[src/rtl/datapath_gray_arbiter_if.sv]
`default_nettype none
// datapath_gray_arbiter_if: two byte sources, the datapath input stream and datapath output observation.
// Rev 1.0
interface datapath_gray_arbiter_if;
  logic [7:0] s0_data;
  logic       s0_valid;
  logic       s0_sof;
  logic       s0_busy;
  logic [7:0] s1_data;
  logic       s1_valid;
  logic       s1_sof;
  logic       s1_busy;
  logic [7:0] m_data;
  logic       m_valid;
  logic       m_sof;
  logic       m_busy;
  logic       dp_valid;
  logic       dp_sof;

  modport slave (
    input  s0_data, s0_valid, s0_sof,
    output s0_busy,
    input  s1_data, s1_valid, s1_sof,
    output s1_busy,
    output m_data, m_valid, m_sof,
    input  m_busy,
    input  dp_valid, dp_sof
  );

  modport master (
    output s0_data, s0_valid, s0_sof,
    input  s0_busy,
    output s1_data, s1_valid, s1_sof,
    input  s1_busy,
    input  m_data, m_valid, m_sof,
    output m_busy,
    output dp_valid, dp_sof
  );
endinterface
`default_nettype wire

[src/rtl/datapath_gray_arbiter.sv]
`default_nettype none
// datapath_gray_arbiter: round-robin frame arbiter for two byte sources with owner-ID tracking.
// Rev 1.0
module datapath_gray_arbiter #(
  parameter int C_FRAME_BYTES = 192,
  parameter int C_ID_DEPTH    = 4
) (
  input  wire logic              i_clk,
  input  wire logic              i_rst,
  datapath_gray_arbiter_if.slave bus,
  output logic                   o_src_id,
  output logic [2:0]             o_err
);
  localparam int CNT_W = $clog2(C_FRAME_BYTES + 1);
  localparam int PTR_W = (C_ID_DEPTH > 1) ? $clog2(C_ID_DEPTH) : 1;
  localparam int OCC_W = $clog2(C_ID_DEPTH + 1);
  localparam logic [CNT_W-1:0] FRAME_LAST = CNT_W'(C_FRAME_BYTES);
  localparam logic [OCC_W-1:0] OCC_FULL   = OCC_W'(C_ID_DEPTH);

  typedef enum logic [1:0] {
    IDLE   = 2'd0,
    GRANT0 = 2'd1,
    GRANT1 = 2'd2
  } state_t;

  state_t                  state, state_nxt;
  logic [CNT_W-1:0]        cnt, cnt_nxt;
  logic                    rr_ptr, rr_nxt;
  logic [C_ID_DEPTH-1:0]   fifo_mem;
  logic [PTR_W-1:0]        wr_ptr, rd_ptr;
  logic [OCC_W-1:0]        occ;
  logic                    fifo_full, fifo_empty;
  logic                    push, push_id, pop, pop_empty;
  logic                    stray, restart;
  logic                    req0, req1, sel;
  logic                    sel_valid, sel_sof;
  logic [7:0]              sel_data;

  assign fifo_full  = (occ == OCC_FULL);
  assign fifo_empty = (occ == '0);
  assign pop        = bus.dp_valid & bus.dp_sof & ~fifo_empty;
  assign pop_empty  = bus.dp_valid & bus.dp_sof & fifo_empty;

  always_comb begin
    state_nxt   = state;
    cnt_nxt     = cnt;
    rr_nxt      = rr_ptr;
    bus.s0_busy = 1'b1;
    bus.s1_busy = 1'b1;
    bus.m_data  = '0;
    bus.m_valid = 1'b0;
    bus.m_sof   = 1'b0;
    push        = 1'b0;
    push_id     = 1'b0;
    stray       = 1'b0;
    restart     = 1'b0;
    req0        = bus.s0_valid & bus.s0_sof;
    req1        = bus.s1_valid & bus.s1_sof;
    sel         = (state == GRANT1);
    sel_valid   = sel ? bus.s1_valid : bus.s0_valid;
    sel_sof     = sel ? bus.s1_sof   : bus.s0_sof;
    sel_data    = sel ? bus.s1_data  : bus.s0_data;
    // Reset overrides the state decode so a frame in flight stops immediately.
    if (!i_rst) begin
      unique case (state)
        IDLE: begin
          if (bus.s0_valid && !bus.s0_sof) begin
            bus.s0_busy = 1'b0;
            stray       = 1'b1;
          end
          if (bus.s1_valid && !bus.s1_sof) begin
            bus.s1_busy = 1'b0;
            stray       = 1'b1;
          end
          if ((req0 || req1) && !fifo_full) begin
            push      = 1'b1;
            push_id   = (req0 && req1) ? rr_ptr : req1;
            rr_nxt    = ~push_id;
            cnt_nxt   = '0;
            state_nxt = push_id ? GRANT1 : GRANT0;
          end
        end
        GRANT0, GRANT1: begin
          bus.m_data  = sel_data;
          bus.m_valid = sel_valid;
          bus.m_sof   = sel_sof;
          if (sel) bus.s1_busy = bus.m_busy;
          else     bus.s0_busy = bus.m_busy;
          if (sel_valid && !bus.m_busy) begin
            // A second sof inside a frame restarts the count for the same owner.
            if (sel_sof && (cnt != '0)) begin
              restart = 1'b1;
              cnt_nxt = CNT_W'(1);
            end else begin
              cnt_nxt = cnt + CNT_W'(1);
              if (cnt_nxt == FRAME_LAST) state_nxt = IDLE;
            end
          end
        end
        default: state_nxt = IDLE;
      endcase
    end
  end

  always_ff @(posedge i_clk) begin
    if (i_rst) begin
      state    <= IDLE;
      cnt      <= '0;
      rr_ptr   <= 1'b0;
      wr_ptr   <= '0;
      rd_ptr   <= '0;
      occ      <= '0;
      o_src_id <= 1'b0;
      o_err    <= 3'b000;
    end else begin
      state  <= state_nxt;
      cnt    <= cnt_nxt;
      rr_ptr <= rr_nxt;
      if (push) begin
        fifo_mem[wr_ptr] <= push_id;
        wr_ptr           <= wr_ptr + PTR_W'(1);
      end
      if (pop) begin
        o_src_id <= fifo_mem[rd_ptr];
        rd_ptr   <= rd_ptr + PTR_W'(1);
      end
      unique case ({push, pop})
        2'b10:   occ <= occ + OCC_W'(1);
        2'b01:   occ <= occ - OCC_W'(1);
        default: occ <= occ;
      endcase
      o_err <= o_err | {pop_empty, restart, stray};
    end
  end
endmodule
`default_nettype wire

[src/flat_wrapper.sv]
// flat-port wrapper written by rule: the top's interface ports become plain ports
module datapath_gray_arbiter_flat 
#(
  parameter int C_FRAME_BYTES = 192,
  parameter int C_ID_DEPTH    = 4
)
  (i_clk, i_rst, o_src_id, o_err, bus_s0_data, bus_s0_valid, bus_s0_sof, bus_s0_busy, bus_s1_data, bus_s1_valid, bus_s1_sof, bus_s1_busy, bus_m_data, bus_m_valid, bus_m_sof, bus_m_busy, bus_dp_valid, bus_dp_sof);
  datapath_gray_arbiter_if bus_i ();
  input  wire logic i_clk;
  input  wire logic i_rst;
  output logic o_src_id;
  output logic [2:0] o_err;
  input wire logic [$bits(bus_i.s0_data)-1:0] bus_s0_data;
  input wire logic [$bits(bus_i.s0_valid)-1:0] bus_s0_valid;
  input wire logic [$bits(bus_i.s0_sof)-1:0] bus_s0_sof;
  output wire logic [$bits(bus_i.s0_busy)-1:0] bus_s0_busy;
  input wire logic [$bits(bus_i.s1_data)-1:0] bus_s1_data;
  input wire logic [$bits(bus_i.s1_valid)-1:0] bus_s1_valid;
  input wire logic [$bits(bus_i.s1_sof)-1:0] bus_s1_sof;
  output wire logic [$bits(bus_i.s1_busy)-1:0] bus_s1_busy;
  output wire logic [$bits(bus_i.m_data)-1:0] bus_m_data;
  output wire logic [$bits(bus_i.m_valid)-1:0] bus_m_valid;
  output wire logic [$bits(bus_i.m_sof)-1:0] bus_m_sof;
  input wire logic [$bits(bus_i.m_busy)-1:0] bus_m_busy;
  input wire logic [$bits(bus_i.dp_valid)-1:0] bus_dp_valid;
  input wire logic [$bits(bus_i.dp_sof)-1:0] bus_dp_sof;
  assign bus_i.s0_data = bus_s0_data;
  assign bus_i.s0_valid = bus_s0_valid;
  assign bus_i.s0_sof = bus_s0_sof;
  assign bus_s0_busy = bus_i.s0_busy;
  assign bus_i.s1_data = bus_s1_data;
  assign bus_i.s1_valid = bus_s1_valid;
  assign bus_i.s1_sof = bus_s1_sof;
  assign bus_s1_busy = bus_i.s1_busy;
  assign bus_m_data = bus_i.m_data;
  assign bus_m_valid = bus_i.m_valid;
  assign bus_m_sof = bus_i.m_sof;
  assign bus_i.m_busy = bus_m_busy;
  assign bus_i.dp_valid = bus_dp_valid;
  assign bus_i.dp_sof = bus_dp_sof;
  datapath_gray_arbiter #(.C_FRAME_BYTES(C_FRAME_BYTES), .C_ID_DEPTH(C_ID_DEPTH)) u_core (.i_clk(i_clk), .i_rst(i_rst), .bus(bus_i), .o_src_id(o_src_id), .o_err(o_err));
endmodule
[config.mk]
export PLATFORM = asap7
export DESIGN_NAME = datapath_gray_arbiter_flat
export DESIGN_NICKNAME = d
export VERILOG_FILES = /design/src/rtl/datapath_gray_arbiter_if.sv /design/src/rtl/datapath_gray_arbiter.sv /design/src/flat_wrapper.sv
export SDC_FILE = /design/constraint.sdc
export NUM_CORES = 1
export LEC_CHECK = 0
export BUFFER_PORTS_ARGS = -buffer_cell BUFx2_ASAP7_75t_R
export CORE_UTILIZATION = 50
export CORNER = TC
export CTS_BUF_LIST = BUFx4_ASAP7_75t_R BUFx8_ASAP7_75t_R
export CTS_CLUSTER_DIAMETER = 15
export CTS_CLUSTER_SIZE = 8
export DETAILED_ROUTE_END_ITERATION = 10
export PLACE_DENSITY = 0.75
export SLEW_MARGIN = 20
export SYNTH_ARGS = -nofsm -noshare
export SYNTH_HDL_FRONTEND = slang
export SYNTH_SLANG_ARGS = --single-unit
[constraint.sdc]
# times in ps, capacitances in fF
create_clock -name i_clk -period 340 [get_ports i_clk]
set_input_delay 68 -clock i_clk [delete_from_list [all_inputs] [get_ports i_clk]]
set_output_delay 68 -clock i_clk [all_outputs]
set_load 10 [all_outputs]
[asap7_excerpts/config.mk]
# Some lines of asap7/config.mk
# The design's config.mk overrides what is set with ?=.
export DONT_USE_CELLS          = *x1p*_ASAP7* *xp*_ASAP7*
export DONT_USE_CELLS          += SDF* ICG*
export IO_PLACER_H             ?= M4
export IO_PLACER_V             ?= M5
export MIN_ROUTING_LAYER       ?= M2
export MIN_CLK_ROUTING_LAYER   ?= M4
export MAX_ROUTING_LAYER       ?= M7
[asap7_excerpts/tech.lef]
# Some lines of asap7/lef/asap7_tech_1x_201209.lef
LAYER M1
  TYPE ROUTING ;
  DIRECTION VERTICAL ;
  PITCH 0.036 ;
  WIDTH 0.018 ;
END M1
LAYER M2
  TYPE ROUTING ;
  DIRECTION HORIZONTAL ;
  WIDTH 0.018 ;
  PITCH 0.045 0.036 ;
END M2
LAYER M3
  TYPE ROUTING ;
  DIRECTION VERTICAL ;
  PITCH 0.036 ;
  WIDTH 0.018 ;
END M3
LAYER M4
  TYPE ROUTING ;
  DIRECTION HORIZONTAL ;
  PITCH 0.048 ;
  WIDTH 0.024 ;
END M4
LAYER M5
  TYPE ROUTING ;
  DIRECTION VERTICAL ;
  PITCH 0.048 ;
  WIDTH 0.024 ;
END M5
LAYER M6
  TYPE ROUTING ;
  DIRECTION HORIZONTAL ;
  PITCH 0.064 ;
  WIDTH 0.032 ;
END M6
LAYER M7
  TYPE ROUTING ;
  DIRECTION VERTICAL ;
  PITCH 0.064 ;
  WIDTH 0.032 ;
  TYPE ROUTING ;
  DIRECTION VERTICAL ;
END M7
# Some lines of asap7/lef/asap7sc7p5t_28_R_1x_220121a.lef
SITE asap7sc7p5t
  CLASS CORE ;
  SIZE 0.054 BY 0.270 ;
END asap7sc7p5t
[asap7_excerpts/setRC.tcl]
# Some lines of asap7/setRC.tcl
# kohm/um and fF/um, for estimates until the routed wires are extracted.
set_layer_rc -layer M2 -resistance 4.62311E-02 -capacitance 1.84542E-01
set_layer_rc -layer M3 -resistance 3.63251E-02 -capacitance 1.53955E-01
set_layer_rc -layer M4 -resistance 2.03083E-02 -capacitance 1.89434E-01
set_layer_rc -layer M5 -resistance 1.93005E-02 -capacitance 1.71593E-01
set_layer_rc -layer M6 -resistance 1.18619E-02 -capacitance 1.76146E-01
set_layer_rc -layer M7 -resistance 1.25311E-02 -capacitance 1.47030E-01
set_wire_rc -signal -resistance 3.23151E-02 -capacitance 1.73323E-01
set_wire_rc -clock -resistance 5.13971E-02 -capacitance 1.44549E-01
[asap7_excerpts/cells.lib]
/* Parts of the Liberty data used for synthesis and timing (excerpt, values as in the source).
   Cells: for some kinds of gate, the type with the most instances after synthesis of the first run.
   Some cells of the worst setup path after layout of the first run are included. Some of that
   path's arcs have their delay table, with only the index points near the path's slews and loads.
   Of an arc's conditions, only those that set its delay on the path are kept. Further tables are
   examples, with their first few index points only. Units and nominal conditions, the same in each
   file, are given once. Everything else is left out. */
/* asap7/lib/NLDM/asap7sc7p5t_INVBUF_RVT_TT_nldm_220122.lib.gz */
library (asap7sc7p5t_INVBUF_RVT_TT_nldm_211120) {
  delay_model : table_lookup;
  capacitive_load_unit (1,ff);
  leakage_power_unit : "1pW";
  time_unit : "1ps";
  voltage_unit : "1V";
  nom_temperature : 25;
  nom_voltage : 0.7;
  operating_conditions (PVT_0P7V_25C) {
    process : 1;
    temperature : 25;
    voltage : 0.7;
  }
  lu_table_template (delay_template_7x7_x1) {
    variable_1 : input_net_transition;
    variable_2 : total_output_net_capacitance;
  }
  cell (BUFx2_ASAP7_75t_R) {
    area : 0.0729;
    pin (Y) {
      direction : output;
      function : "A";
      timing () {
        related_pin : "A";
        timing_sense : positive_unate;
        timing_type : combinational;
        cell_fall (delay_template_7x7_x1) {
          index_1 ("10, 20");
          index_2 ("5.76, 11.52");
          values ( \
            "28.4881, 38.1668", \
            "32.0155, 41.7962" \
          );
        }
      }
    }
    pin (A) {
      direction : input;
      capacitance : 0.534279;
    }
  }
  cell (BUFx3_ASAP7_75t_R) {
    area : 0.08748;
    pin (Y) {
      direction : output;
      function : "A";
      timing () {
        related_pin : "A";
        timing_sense : positive_unate;
        timing_type : combinational;
        cell_fall (delay_template_7x7_x1) {
          index_1 ("5, 10, 20, 40, 80");
          index_2 ("1.44, 2.88, 5.76");
          values ( \
            "16.6395, 18.8667, 22.6254", \
            "18.3329, 20.5664, 24.3236", \
            "22.0225, 24.2364, 27.9728", \
            "28.2286, 30.5576, 34.4179", \
            "36.802, 39.3076, 43.3931" \
          );
        }
      }
    }
    pin (A) {
      direction : input;
      capacitance : 0.62959;
    }
  }
  cell (INVx1_ASAP7_75t_R) {
    area : 0.04374;
    leakage_power () {
      value : 51.1588;
    }
    pin (Y) {
      direction : output;
      function : "!A";
    }
    pin (A) {
      direction : input;
      capacitance : 0.619928;
    }
  }
}
/* asap7/lib/NLDM/asap7sc7p5t_OA_RVT_TT_nldm_211120.lib.gz */
library (asap7sc7p5t_OA_RVT_TT_nldm_211120) {
  lu_table_template (delay_template_7x7_x1) {
    variable_1 : input_net_transition;
    variable_2 : total_output_net_capacitance;
  }
  cell (OA21x2_ASAP7_75t_R) {
    area : 0.10206;
    leakage_power () {
      value : 177.822;
    }
    pin (Y) {
      direction : output;
      function : "(A1 * B) + (A2 * B)";
      timing () {
        related_pin : "B";
        timing_sense : positive_unate;
        timing_type : combinational;
        when : "(A1 * !A2)";
        cell_fall (delay_template_7x7_x1) {
          index_1 ("10, 20");
          index_2 ("1.44, 2.88");
          values ( \
            "18.7101, 21.695", \
            "22.3075, 25.2924" \
          );
        }
      }
    }
    pin (A1) {
      direction : input;
      capacitance : 0.554684;
    }
    pin (A2) {
      direction : input;
      capacitance : 0.584891;
    }
    pin (B) {
      direction : input;
      capacitance : 0.572654;
    }
  }
}
/* asap7/lib/NLDM/asap7sc7p5t_SEQ_RVT_TT_nldm_220123.lib */
library (asap7sc7p5t_SEQ_RVT_TT_nldm_220123) {
  lu_table_template (delay_template_7x7) {
    variable_1 : input_net_transition;
    variable_2 : total_output_net_capacitance;
  }
  power_lut_template (passive_power_template_7x1) {
    variable_1 : input_transition_time;
  }
  cell (DFFHQNx1_ASAP7_75t_R) {
    area : 0.2916;
    leakage_power () {
      value : 229.737;
    }
    pin (QN) {
      direction : output;
      function : "IQN";
      timing () {
        related_pin : "CLK";
        timing_sense : non_unate;
        timing_type : rising_edge;
        cell_fall (delay_template_7x7) {
          index_1 ("10, 20, 40, 80");
          index_2 ("1.44, 2.88");
          values ( \
            "52.3665, 60.6831", \
            "55.6394, 63.9543", \
            "61.2689, 69.5821", \
            "69.0054, 77.3232" \
          );
        }
      }
    }
    pin (CLK) {
      direction : input;
      capacitance : 0.474736;
      internal_power () {
        when : "(!D * !QN)";
        fall_power (passive_power_template_7x1) {
          index_1 ("5, 10");
          values ( \
            "0.573837, 0.570405" \
          );
        }
      }
    }
    pin (D) {
      direction : input;
      capacitance : 0.558822;
    }
    ff (IQN,IQNN) {
      clocked_on : "CLK";
      next_state : "!D";
    }
  }
}
/* asap7/lib/NLDM/asap7sc7p5t_SIMPLE_RVT_TT_nldm_211120.lib.gz */
library (asap7sc7p5t_SIMPLE_RVT_TT_nldm_211120) {
  lu_table_template (delay_template_7x7_x1) {
    variable_1 : input_net_transition;
    variable_2 : total_output_net_capacitance;
  }
  cell (AND2x2_ASAP7_75t_R) {
    area : 0.08748;
    leakage_power () {
      value : 149.786;
    }
    pin (Y) {
      direction : output;
      function : "(A * B)";
    }
    pin (A) {
      direction : input;
      capacitance : 0.483326;
    }
    pin (B) {
      direction : input;
      capacitance : 0.526322;
    }
  }
  cell (NAND2x1_ASAP7_75t_R) {
    area : 0.08748;
    leakage_power () {
      value : 91.2355;
    }
    pin (Y) {
      direction : output;
      function : "(!A) + (!B)";
    }
    pin (A) {
      direction : input;
      capacitance : 0.990183;
    }
    pin (B) {
      direction : input;
      capacitance : 0.990331;
    }
  }
  cell (OR4x1_ASAP7_75t_R) {
    area : 0.10206;
    pin (Y) {
      direction : output;
      function : "(A) + (B) + (C) + (D)";
      timing () {
        related_pin : "C";
        timing_sense : positive_unate;
        timing_type : combinational;
        cell_fall (delay_template_7x7_x1) {
          index_1 ("5, 10");
          index_2 ("0.72, 1.44");
          values ( \
            "35.9731, 40.037", \
            "37.0221, 41.0928" \
          );
        }
      }
    }
    pin (A) {
      direction : input;
      capacitance : 0.596175;
    }
    pin (B) {
      direction : input;
      capacitance : 0.551855;
    }
    pin (C) {
      direction : input;
      capacitance : 0.547777;
    }
    pin (D) {
      direction : input;
      capacitance : 0.567232;
    }
  }
}
==> Cells and area after synthesis of the first run, for the excerpt's cell types <==
{ "synth_cells_by_type": {"columns": ["lib_cell", "n", "total_area_um2"], "rows": [
  ["DFFHQNx1", 26, 7.582],
  ["INVx1", 20, 0.875],
  ["AND2x2", 19, 1.662],
  ["NAND2x1", 15, 1.312],
  ["OA21x2", 11, 1.123],
  ["OR4x1", 6, 0.612],
  ["BUFx2", 6, 0.437],
  ["types not in the excerpt (28)", 97, 11.300],
  ["total", 200, 24.903]
]} }

==> Worst setup path after layout of the first run, arc by arc <==
Loads are pin plus wire capacitance. Wire resistance can move a delay away from a plain table lookup.
{ "layout_path_start": {"path_kind": "register to output", "launch_clk_at_ps": 54.6} }
{ "layout_arcs": {"columns": ["lib_cell", "arc", "edge_in_out", "input_wire_delay_ps", "input_slew_ps", "output_load_fF", "arc_delay_ps", "t_out_ps"], "rows": [
  ["DFFHQNx1", "CLK -> QN", "rise -> fall", 0.0, 28.1, 2.47, 63.8, 118.4],
  ["BUFx3", "A -> Y", "fall -> fall", 0.1, 32.8, 1.86, 26.6, 145.1],
  ["BUFx3", "A -> Y", "fall -> fall", 0.2, 9.8, 5.01, 23.0, 168.3],
  ["OA21x2", "B -> Y", "fall -> fall", 0.5, 16.7, 0.82, 19.8, 188.6],
  ["OR4x1", "C -> Y", "fall -> fall", 0.1, 9.1, 0.88, 37.7, 226.4],
  ["BUFx2", "A -> Y", "fall -> fall", 0.1, 15.0, 10.26, 37.3, 263.7]
]} }
{ "layout_capture": {"arrival_ps": 264.7, "required_ps": 272.0, "slack_ps": 7.3} }

==> impl_metrics.toml, run 1 <==
[placement]
dpl.hpwl_um = 382.9
portBuffers = 40
gp_congestion = 0.5092
dpl_cell_area_um2 = 28.75

[worst_setup_path]
cp_cell_sequence = "BUFx3 -> BUFx3 -> OA21x2 -> OR4x1 -> BUFx2"
cp_slowest_cell = "DFFHQNx1"
path_buf_inv = 3
crit_family = "buffers and inverters"
crit_path_end_kind = "primary output"
reg2reg_depth = 8
cp_data_arrival_time_ps = 265
worstSetupPathType = "reg -> out"
start_kind = "register"
cp_common_cell = "BUFx3"
path_depth = 5
crit_fanout = 6
cp.required_ps = 272
slowest_delay_ps = 64

[cts]
clockBufferDepth = 2
clkSinkCount = 26
cts_tree = "built"
clkLatencyLatePin_ps = 55
h-tree-depth = 1
clk_pin_slew_ps = 28
cts-root-buf = "BUFx4"
cts_made_buffers = 3

[synth]
netlist_area_um2 = 24.90
syn_nets = 225
seq_area_frac_synth_pct = 30.44
yosys_warnings = 1
synth_cells = 200
avgSynthCellArea_um2 = 0.1245
synth.distinct_cells = 35
synth_seq_cells = 26

[timing]
hold_violations = 0
min_period_over_period_pct = 97.85
fin_crit_ps = 332.7
finalSetupViolations = 0
slew_headroom_pct = 70.64
maxSlewViolCount = 0
tightest_slew_ps = 93.94
final.setup_skew_ps = 2.934
tns_ps = 0
fmax_mhz = 3006

[routing]
wl_per_cell_um = 1.653
wirelength_um = 486
drtIter0Drc = 38
detail_route.vias_per_cell = 6.585
vias = 1936
drc_errors = 0
postRouteAntennaNets = 0
first_pass_iters = 4

[cells_and_area]
layout.area.seq_um2 = 7.582
layout-drive-gt1-share_pct = 46.72
multi_input_area_um2 = 15.29
fill_cells = 281
final_nets = 270
design_area_um2 = 29.58
area_growth_pct = 18.79
n_antenna_cell = 0

[worst_hold_path]
hold_depth = 3
hold_class = "in -> reg"

[global_routing]
grt_max_degree = 16
track_usage_pct = 7.412
grt.overflow.total = 0
grt_pass1_wl_um = 765
grt.busiest_layer = "M2"
grtUsagem2_pct = 15.97
first_global_vias = 1827
grtUsagem3_pct = 14.92
use_m4_pct = 2.275

[die]
die-height_um = 9.057
io_pins = 41
fp.dieW_um = 9.057
start_util_pct = 52.55
placementRows = 25
fp.dieArea_um2 = 82.03
core_area_um2 = 47.39

[job]
maxCapViolCount = 0

[power]
peakVddDrop_v = 0.003384
powerDensity_nw_per_um2 = 15110
p_leak_nw = 26.99

[status]
status = "finished, final reports clean"
-- through the flow --
stage                     util [%]  cells  hold WS [ps]  power [mW]  worst slack [ps]
after CTS                    62.18    294         46.11      0.4453             2.584
after global placement       60.68    287         51.36      0.3912             44.48
after detailed placement     60.68    287         51.87      0.3927             41.86
final                        62.43    294         46.30      0.4471             7.296
after floorplan                  -    200         50.26      0.3721             52.29
after global routing         62.43    294         46.76      0.4606           -0.1018
-- worst paths after layout --
| path | start | end | slack (ps) |
|---|---|---|---|
| max | u_core.state[1] | bus_s1_busy | 7 |
| min | i_rst | u_core.occ[2] | 46 |
| max reg2reg | u_core.state[0] | u_core.fifo_mem[1] | 48 |
| min reg2reg | u_core.fifo_mem[2] | u_core.fifo_mem[2] | 51 |
-- worst min-delay path: cells and delay by family --
family / cells / cell delay, ps
buffers and inverters: 2 / 39
AOI/OAI and AO/OA: 1 / 10
-- power by group --
| group | total, mW | switching, mW | internal (mW) |
|---|---|---|---|
| clock | 0.0464 | 0.0290 | 0.0174 |
| combinational | 0.254 | 0.137 | 0.117 |
| sequential | 0.146 | 0.0208 | 0.126 |
-- placed cells by master, fill, tap and decap left out, types with 2 or more instances in the layout --
cell,instances
BUFx2,39
DFFHQNx1,26
INVx1,20
AND2x2,17
NAND2x1,15
OA21x2,11
OR2x2,10
BUFx3,10
AO22x1,9
AND4x1,9
OR3x1,8
OAI21x1,8
AND3x1,7
OR4x1,6
AO21x1,5
NOR2x1,5
OA211x2,4
XNOR2x2,4
AND4x2,4
AND2x4,3
AO32x1,3
BUFx4,3
INVx3,2
AO221x1,2
OA31x2,2
AOI21x1,2
-- cells in the mapped netlist --
cell type  number  area share, %
DFFHQNx1       26             30
INVx1          20            3.5
AND2x2         19            6.7
NAND2x1        15            5.3
OA21x2         11            4.5
OR2x2          10            3.5
AND4x1          9            3.7
AO22x1          9            4.7
OAI21x1         8            3.7
OR3x1           8            2.8
AND3x1          7            2.5
BUFx2           6            1.8
OR4x1           6            2.5
AO21x1          5            1.8
NOR2x1          5            1.8
AND4x2          4            1.9
OA211x2         4            1.9
XNOR2x2         4            2.6
AO32x1          3            1.4
BUFx6f          3            1.8
AO221x1         2            1.2
AOI21x1         2           0.94
OA31x2          2            1.8
AND2x4          1           0.59
AND3x4          1           0.82
AND5x1          1           0.47
AO21x2          1           0.41
AO31x2          1           0.94
AOI211x1        1           0.70
AOI221x1        1           0.82
BUFx12f         1            1.1
INVx2           1           0.23
INVx3           1           0.29
NAND3x1         1           0.64
OAI22x1         1           0.59
-- layout make-up --
class,count,area share (%)
Clock buffer,3,1.035
Tap cell,50,4.929
Sequential cell,26,25.63
Timing Repair Buffer,50,13.06
Clock inverter,1,0.2464
Multi-Input combinational cell,142,51.70
Inverter,22,3.401
-- timing repair --
item / 4_1_cts / 5_1_grt
gates resized for setup: 2 / 3
setup endpoints to repair: 10 / 1
hold buffers: 0 / 0
setup buffers: 3 / 0
-- registers in the layout, summed over array words and instances, names as in the netlist --
name	cells
u_core.fifo_mem	4
u_core.o_err	3
u_core.wr_ptr	2
u_core.o_src_id	1
u_core.state	2
u_core.occ	3
u_core.rd_ptr	2
u_core.rr_ptr	1
u_core.cnt	8
-- metal layers --
metal  routed length, um  vias to the layer above
M4                    44                       34
M2                   177                      985
M7                     0                        -
M6                     0                        0
M5                    31                        0
M1                     -                      794
M3                   233                      123
-- logic make-up (layout without fill, tap and decap cells) --
kind of cell | count (synthesis) | count (layout) | share of synthesized area (%)
AND/OR/NAND/NOR | 87 | 87 | 33.02
buffers and inverters | 32 | 76 | 8.607
XOR/XNOR | 4 | 4 | 2.576
AO/OA/AOI/OAI | 51 | 51 | 25.35
flip-flops | 26 | 26 | 30.44
Power figures use the tool's default switching activity.
==> inputs of run 2 (changes only) <==
CORE_UTILIZATION = 35   (was 50)
PLACE_DENSITY = default   (was 0.75)
PLACE_DENSITY_LB_ADDON = 0.3   (was default)
==> impl_metrics.toml, run 2 (same netlist as run 1, synthesis figures left out) <==
[routing]
wl_m2_um = 179
wl_per_cell_um = 1.561
wirelength_um = 473
vias = 1888
detail_route.vias_per_cell = 6.231
postRouteAntennaNets = 0
drtIter0Drc = 25
wl_m4_um = 33
first_pass_iters = 4
drc_errors = 0
wl_m3_um = 228

[global_routing]
grt_pass1_wl_um = 783
track_usage_pct = 5.522
grt_max_degree = 16
first_global_vias = 1789
grt.overflow.total = 0

[timing]
fin_crit_ps = 332.8
slew_headroom_pct = 72.00
finalSetupViolations = 0
min_period_over_period_pct = 97.90
maxSlewViolCount = 0
final.setup_skew_ps = 3.685
fmax_mhz = 3004
hold_violations = 0
tightest_slew_ps = 89.61
whs_ps = 34.14

[worst_setup_path]
crit_fanout = 11
cp_data_arrival_time_ps = 265
worstSetupPathType = "reg -> out"
start_kind = "register"
slowest_delay_ps = 64
crit_path_end_kind = "primary output"
cp_slowest_cell = "DFFHQNx1"
cp.required_ps = 272
cp_cell_sequence = "BUFx3 -> AND2x4 -> OR2x2 -> OA211x2 -> BUFx6f"

[placement]
gp_congestion = 0.4988
dpl.hpwl_um = 376.1
portBuffers = 40
dpl_cell_area_um2 = 28.96

[die]
fp.dieArea_um2 = 108.9
start_util_pct = 36.73
placementRows = 30
die-height_um = 10.44
io_pins = 41
fp.dieW_um = 10.44
core_area_um2 = 67.80

[cells_and_area]
reg_top3 = "u_core.cnt x8, u_core.fifo_mem x4"
n_antenna_cell = 0
final_cell_mix = "BUFx2, DFFHQNx1, INVx1, AND2x2, NAND2x1"
finalCoreUtilization_pct = 43.98
design_area_um2 = 29.82
final_common_cell = "BUFx2"
regMostFlops = "u_core.cnt"
fill_cells = 357
layout-drive-gt1-share_pct = 46.91
largest_register_ffs = 8
final_nets = 269
area_growth_pct = 19.73

[cts]
clockBufferDepth = 2
cts-root-buf = "BUFx4"
cts_made_buffers = 3
clk_pin_slew_ps = 29
cts_tree = "built"
h-tree-depth = 1
clkLatencyLatePin_ps = 56
clkSinkCount = 26

[power]
p_leak_nw = 26.98
seqPwrFrac_pct = 32.7
comb_power_share_pct = 56.9
powerDensity_nw_per_um2 = 14950
netSwitchingPower_mw = 0.1858
p_total_mw = 0.4458
switching_share_pct = 41.67
peakVddDrop_v = 0.002855
p_int_mw = 0.2600
p_clk_share_pct = 10.4

[status]
status = "finished, final reports clean"

[worst_hold_path]
hold_class = "in -> reg"

[job]
maxCapViolCount = 0
run 2: path summary, 6_finish.rpt:
path	start	end	cells past startpoint	slack [ps]
setup / recovery	u_core.state[1]	bus_m_sof	5	7
setup reg to reg	u_core.state[0]	u_core.fifo_mem[1]	8	51
hold / removal	i_rst	u_core.occ[2]	2	34
hold reg to reg	u_core.fifo_mem[2]	u_core.fifo_mem[2]	1	51
run 2: worst max-delay path, delay by kind of cell (launching register included):
| family | cells | cell delay [ps] |
|---|---|---|
| DFF | 1 | 64 |
| and+or+nand+nor | 2 | 53 |
| AOI/OAI and AO/OA | 1 | 41 |
| buffers and inverters | 2 | 51 |
run 2: per-layer routing:
layer,vias to the layer above,part of all wire [%],global-route usage (%)
M3,87,48,10.97
M7,-,0,0
M4,35,7.0,2.143
M6,0,0,0
M5,0,6.8,2.498
M2,974,38,11.34
M1,792,-,-
run 2: cell type report:
type                            count  area (um^2)  area share (%)
Inverter                           22        1.006           3.374
Sequential cell                    26        7.582           25.43
Multi-Input combinational cell    142        15.31           51.34
Clock inverter                      1      0.07290          0.2445
Tap cell                           60        1.750           5.868
Clock buffer                        3       0.3062           1.027
Timing Repair Buffer               49        3.791           12.71
run 2: timing repair:
item | 4_1_cts | 5_1_grt
resized for setup | 2 | 5
hold buffers | 0 | 0
setup endpoints to repair | 10 | 1
endpoints found under the hold margin | 0 | 0
setup buffers | 2 | 1
run 2: power groups by stage:
stage                     Sequential (mW)  Combinational [mW]  Clock (mW)
after CTS                           0.146               0.250      0.0476
after global placement              0.151               0.241           0
after detailed placement            0.151               0.242           0
after floorplan                     0.147               0.226           0
final                               0.146               0.254      0.0462
after global routing                0.148               0.264      0.0498
run 2: per-stage QoR:
stage          worst slack (ps)  setup TNS (ps)  std cells
6_report                  7.152               0        303
5_1_grt                 -0.5362         -0.5362        303
3_5_place_dp              29.57               0        296
2_1_floorplan             52.29               0        200
4_1_cts                  0.3947               0        302
3_3_place_gp              32.64               0        296
==> inputs of run 3 (changes only) <==
CORE_UTILIZATION = 27   (was 35)
CTS_CLUSTER_SIZE = 25   (was 8)
==> impl_metrics.toml, run 3 (same netlist as run 1, synthesis figures left out) <==
[status]
status = "finished, final reports clean"

[cts]
cts_tree = "built"
clockBufferDepth = 2
h-tree-depth = 1
cts-root-buf = "BUFx4"
cts_hold_buf = 0
clkLatencyLatePin_ps = 55
cts_made_buffers = 3
clkSinkCount = 26
clk_pin_slew_ps = 29

[routing]
drc_errors = 0
first_pass_iters = 4
postRouteAntennaNets = 0
wl_per_cell_um = 1.637
wirelength_um = 519
drtIter0Drc = 24
vias = 1917
detail_route.vias_per_cell = 6.047

[global_routing]
track_usage_pct = 4.777
grt_pass1_wl_um = 849
grt_max_degree = 16
first_global_vias = 1837
grt.overflow.total = 0

[power]
netSwitchingPower_mw = 0.1902
switching_share_pct = 41.54
p_leak_nw = 28.31
p_int_mw = 0.2676
seqPwrFrac_pct = 31.8
peakVddDrop_v = 0.003565
p_clk_share_pct = 10.2
p_total_mw = 0.4578
powerDensity_nw_per_um2 = 14870
comb_power_share_pct = 58.0

[cells_and_area]
largest_register_ffs = 8
finalCoreUtilization_pct = 34.08
final_cell_mix = "BUFx2, DFFHQNx1, INVx1, AND2x2, NAND2x1"
n_antenna_cell = 0
fill_cells = 449
reg_top3 = "u_core.cnt x8, u_core.fifo_mem x4"
final_common_cell = "BUFx2"
area_growth_pct = 23.59
fin_cells = 317
final_nets = 273
layout-drive-gt1-share_pct = 47.77
regMostFlops = "u_core.cnt"
design_area_um2 = 30.78

[worst_setup_path]
worstReg2RegStart = "u_core.state[0]"
worstSetupPathType = "reg -> out"
cp.required_ps = 272
crit_fanout = 5
startpoint = "u_core.state[1]"
cp_data_arrival_time_ps = 266
crit_path_end_kind = "primary output"
start_kind = "register"

[timing]
finalSetupViolations = 0
tightest_slew_ps = 83.23
fmax_mhz = 2995
min_period_over_period_pct = 98.20
rsz0062_at_grt = "true"
final.setup_skew_ps = 2.945
slew_headroom_pct = 73.99
fin_crit_ps = 333.9
maxSlewViolCount = 0
hold_violations = 0

[die]
placementRows = 35
core_area_um2 = 90.32
die-height_um = 11.60
start_util_pct = 27.57
fp.dieArea_um2 = 134.6
fp.dieW_um = 11.60
io_pins = 41

[job]
maxCapViolCount = 0

[placement]
dpl.hpwl_um = 396.5
portBuffers = 40
dpl.cell_count = 307
gp_congestion = 0.5446
dpl_cell_area_um2 = 29.39

[worst_hold_path]
holdCritStartpoint = "i_rst"
hold_class = "in -> reg"
run 3: cell types whose count changed in the layout (fill, tap and decap cells not counted), sizes merged:
cell	change
BUF	+3
AND2	+1
run 3: metrics by stage:
stage | hold WS (ps) | TNS (ps) | setup slack (ps)
after floorplan | 50.26 | 0 | 52.29
after global placement | 51.88 | 0 | 41.44
after detailed placement | 51.84 | 0 | 40.79
after CTS | 43.51 | -2.398 | -2.398
after global routing | 43.31 | -2.326 | -2.326
final | 44.34 | 0 | 6.108
run 3: cell type report:
type                       count  area [um^2]  share of cell area [%]
clock buffer                   3       0.3062                  0.9948
clock inverter                 1      0.07290                  0.2369
inverter                      22        1.006                   3.269
multi-input combinational    143        15.48                   50.31
sequential                    26        7.582                   24.63
tap                           70        2.041                   6.632
timing repair buffer          52        4.287                   13.93
run 3: power by group through the flow:
stage / registers, mW / logic (mW) / clock network, mW
after detailed placement: 0.150 / 0.244 / 0
after floorplan: 0.147 / 0.226 / 0
after global placement: 0.150 / 0.243 / 0
after CTS: 0.146 / 0.253 / 0.0478
after global routing: 0.148 / 0.278 / 0.0498
final: 0.146 / 0.266 / 0.0466
run 3: repair_timing:
action | CTS | global route
pin swaps | 0 | 3
gates cloned | 0 | 1
gates resized for setup | 3 | 10
setup buffers | 3 | 3
endpoints found under the setup margin | 9 | 4
endpoints found under the hold margin | 0 | 0
run 3: worst max-delay path, stage by stage (launching register included):
cell and delay (ps):
DFFHQNx1 73, INVx3 19, AND2x4 26, OR2x6 27, OA211x2 39, BUFx6f 24
run 3: metal layers:
layer / up-vias / track usage, % / routed length [um]
M7: - / 0 / 0
M6: 0 / 0 / 0
M5: 0 / 1.408 / 26
M4: 31 / 1.655 / 37
M3: 98 / 8.683 / 227
M2: 987 / 11.65 / 227
M1: 801 / - / -
run 3: final timing paths:
check / endpoint / depth (start not counted) / slack (ps)
worst max-delay path: bus_m_sof / 5 / 6
worst min-delay path: u_core.occ[2] / 3 / 44
worst max register to register: u_core.fifo_mem[3] / 8 / 54
worst min register to register: u_core.fifo_mem[2] / 1 / 51
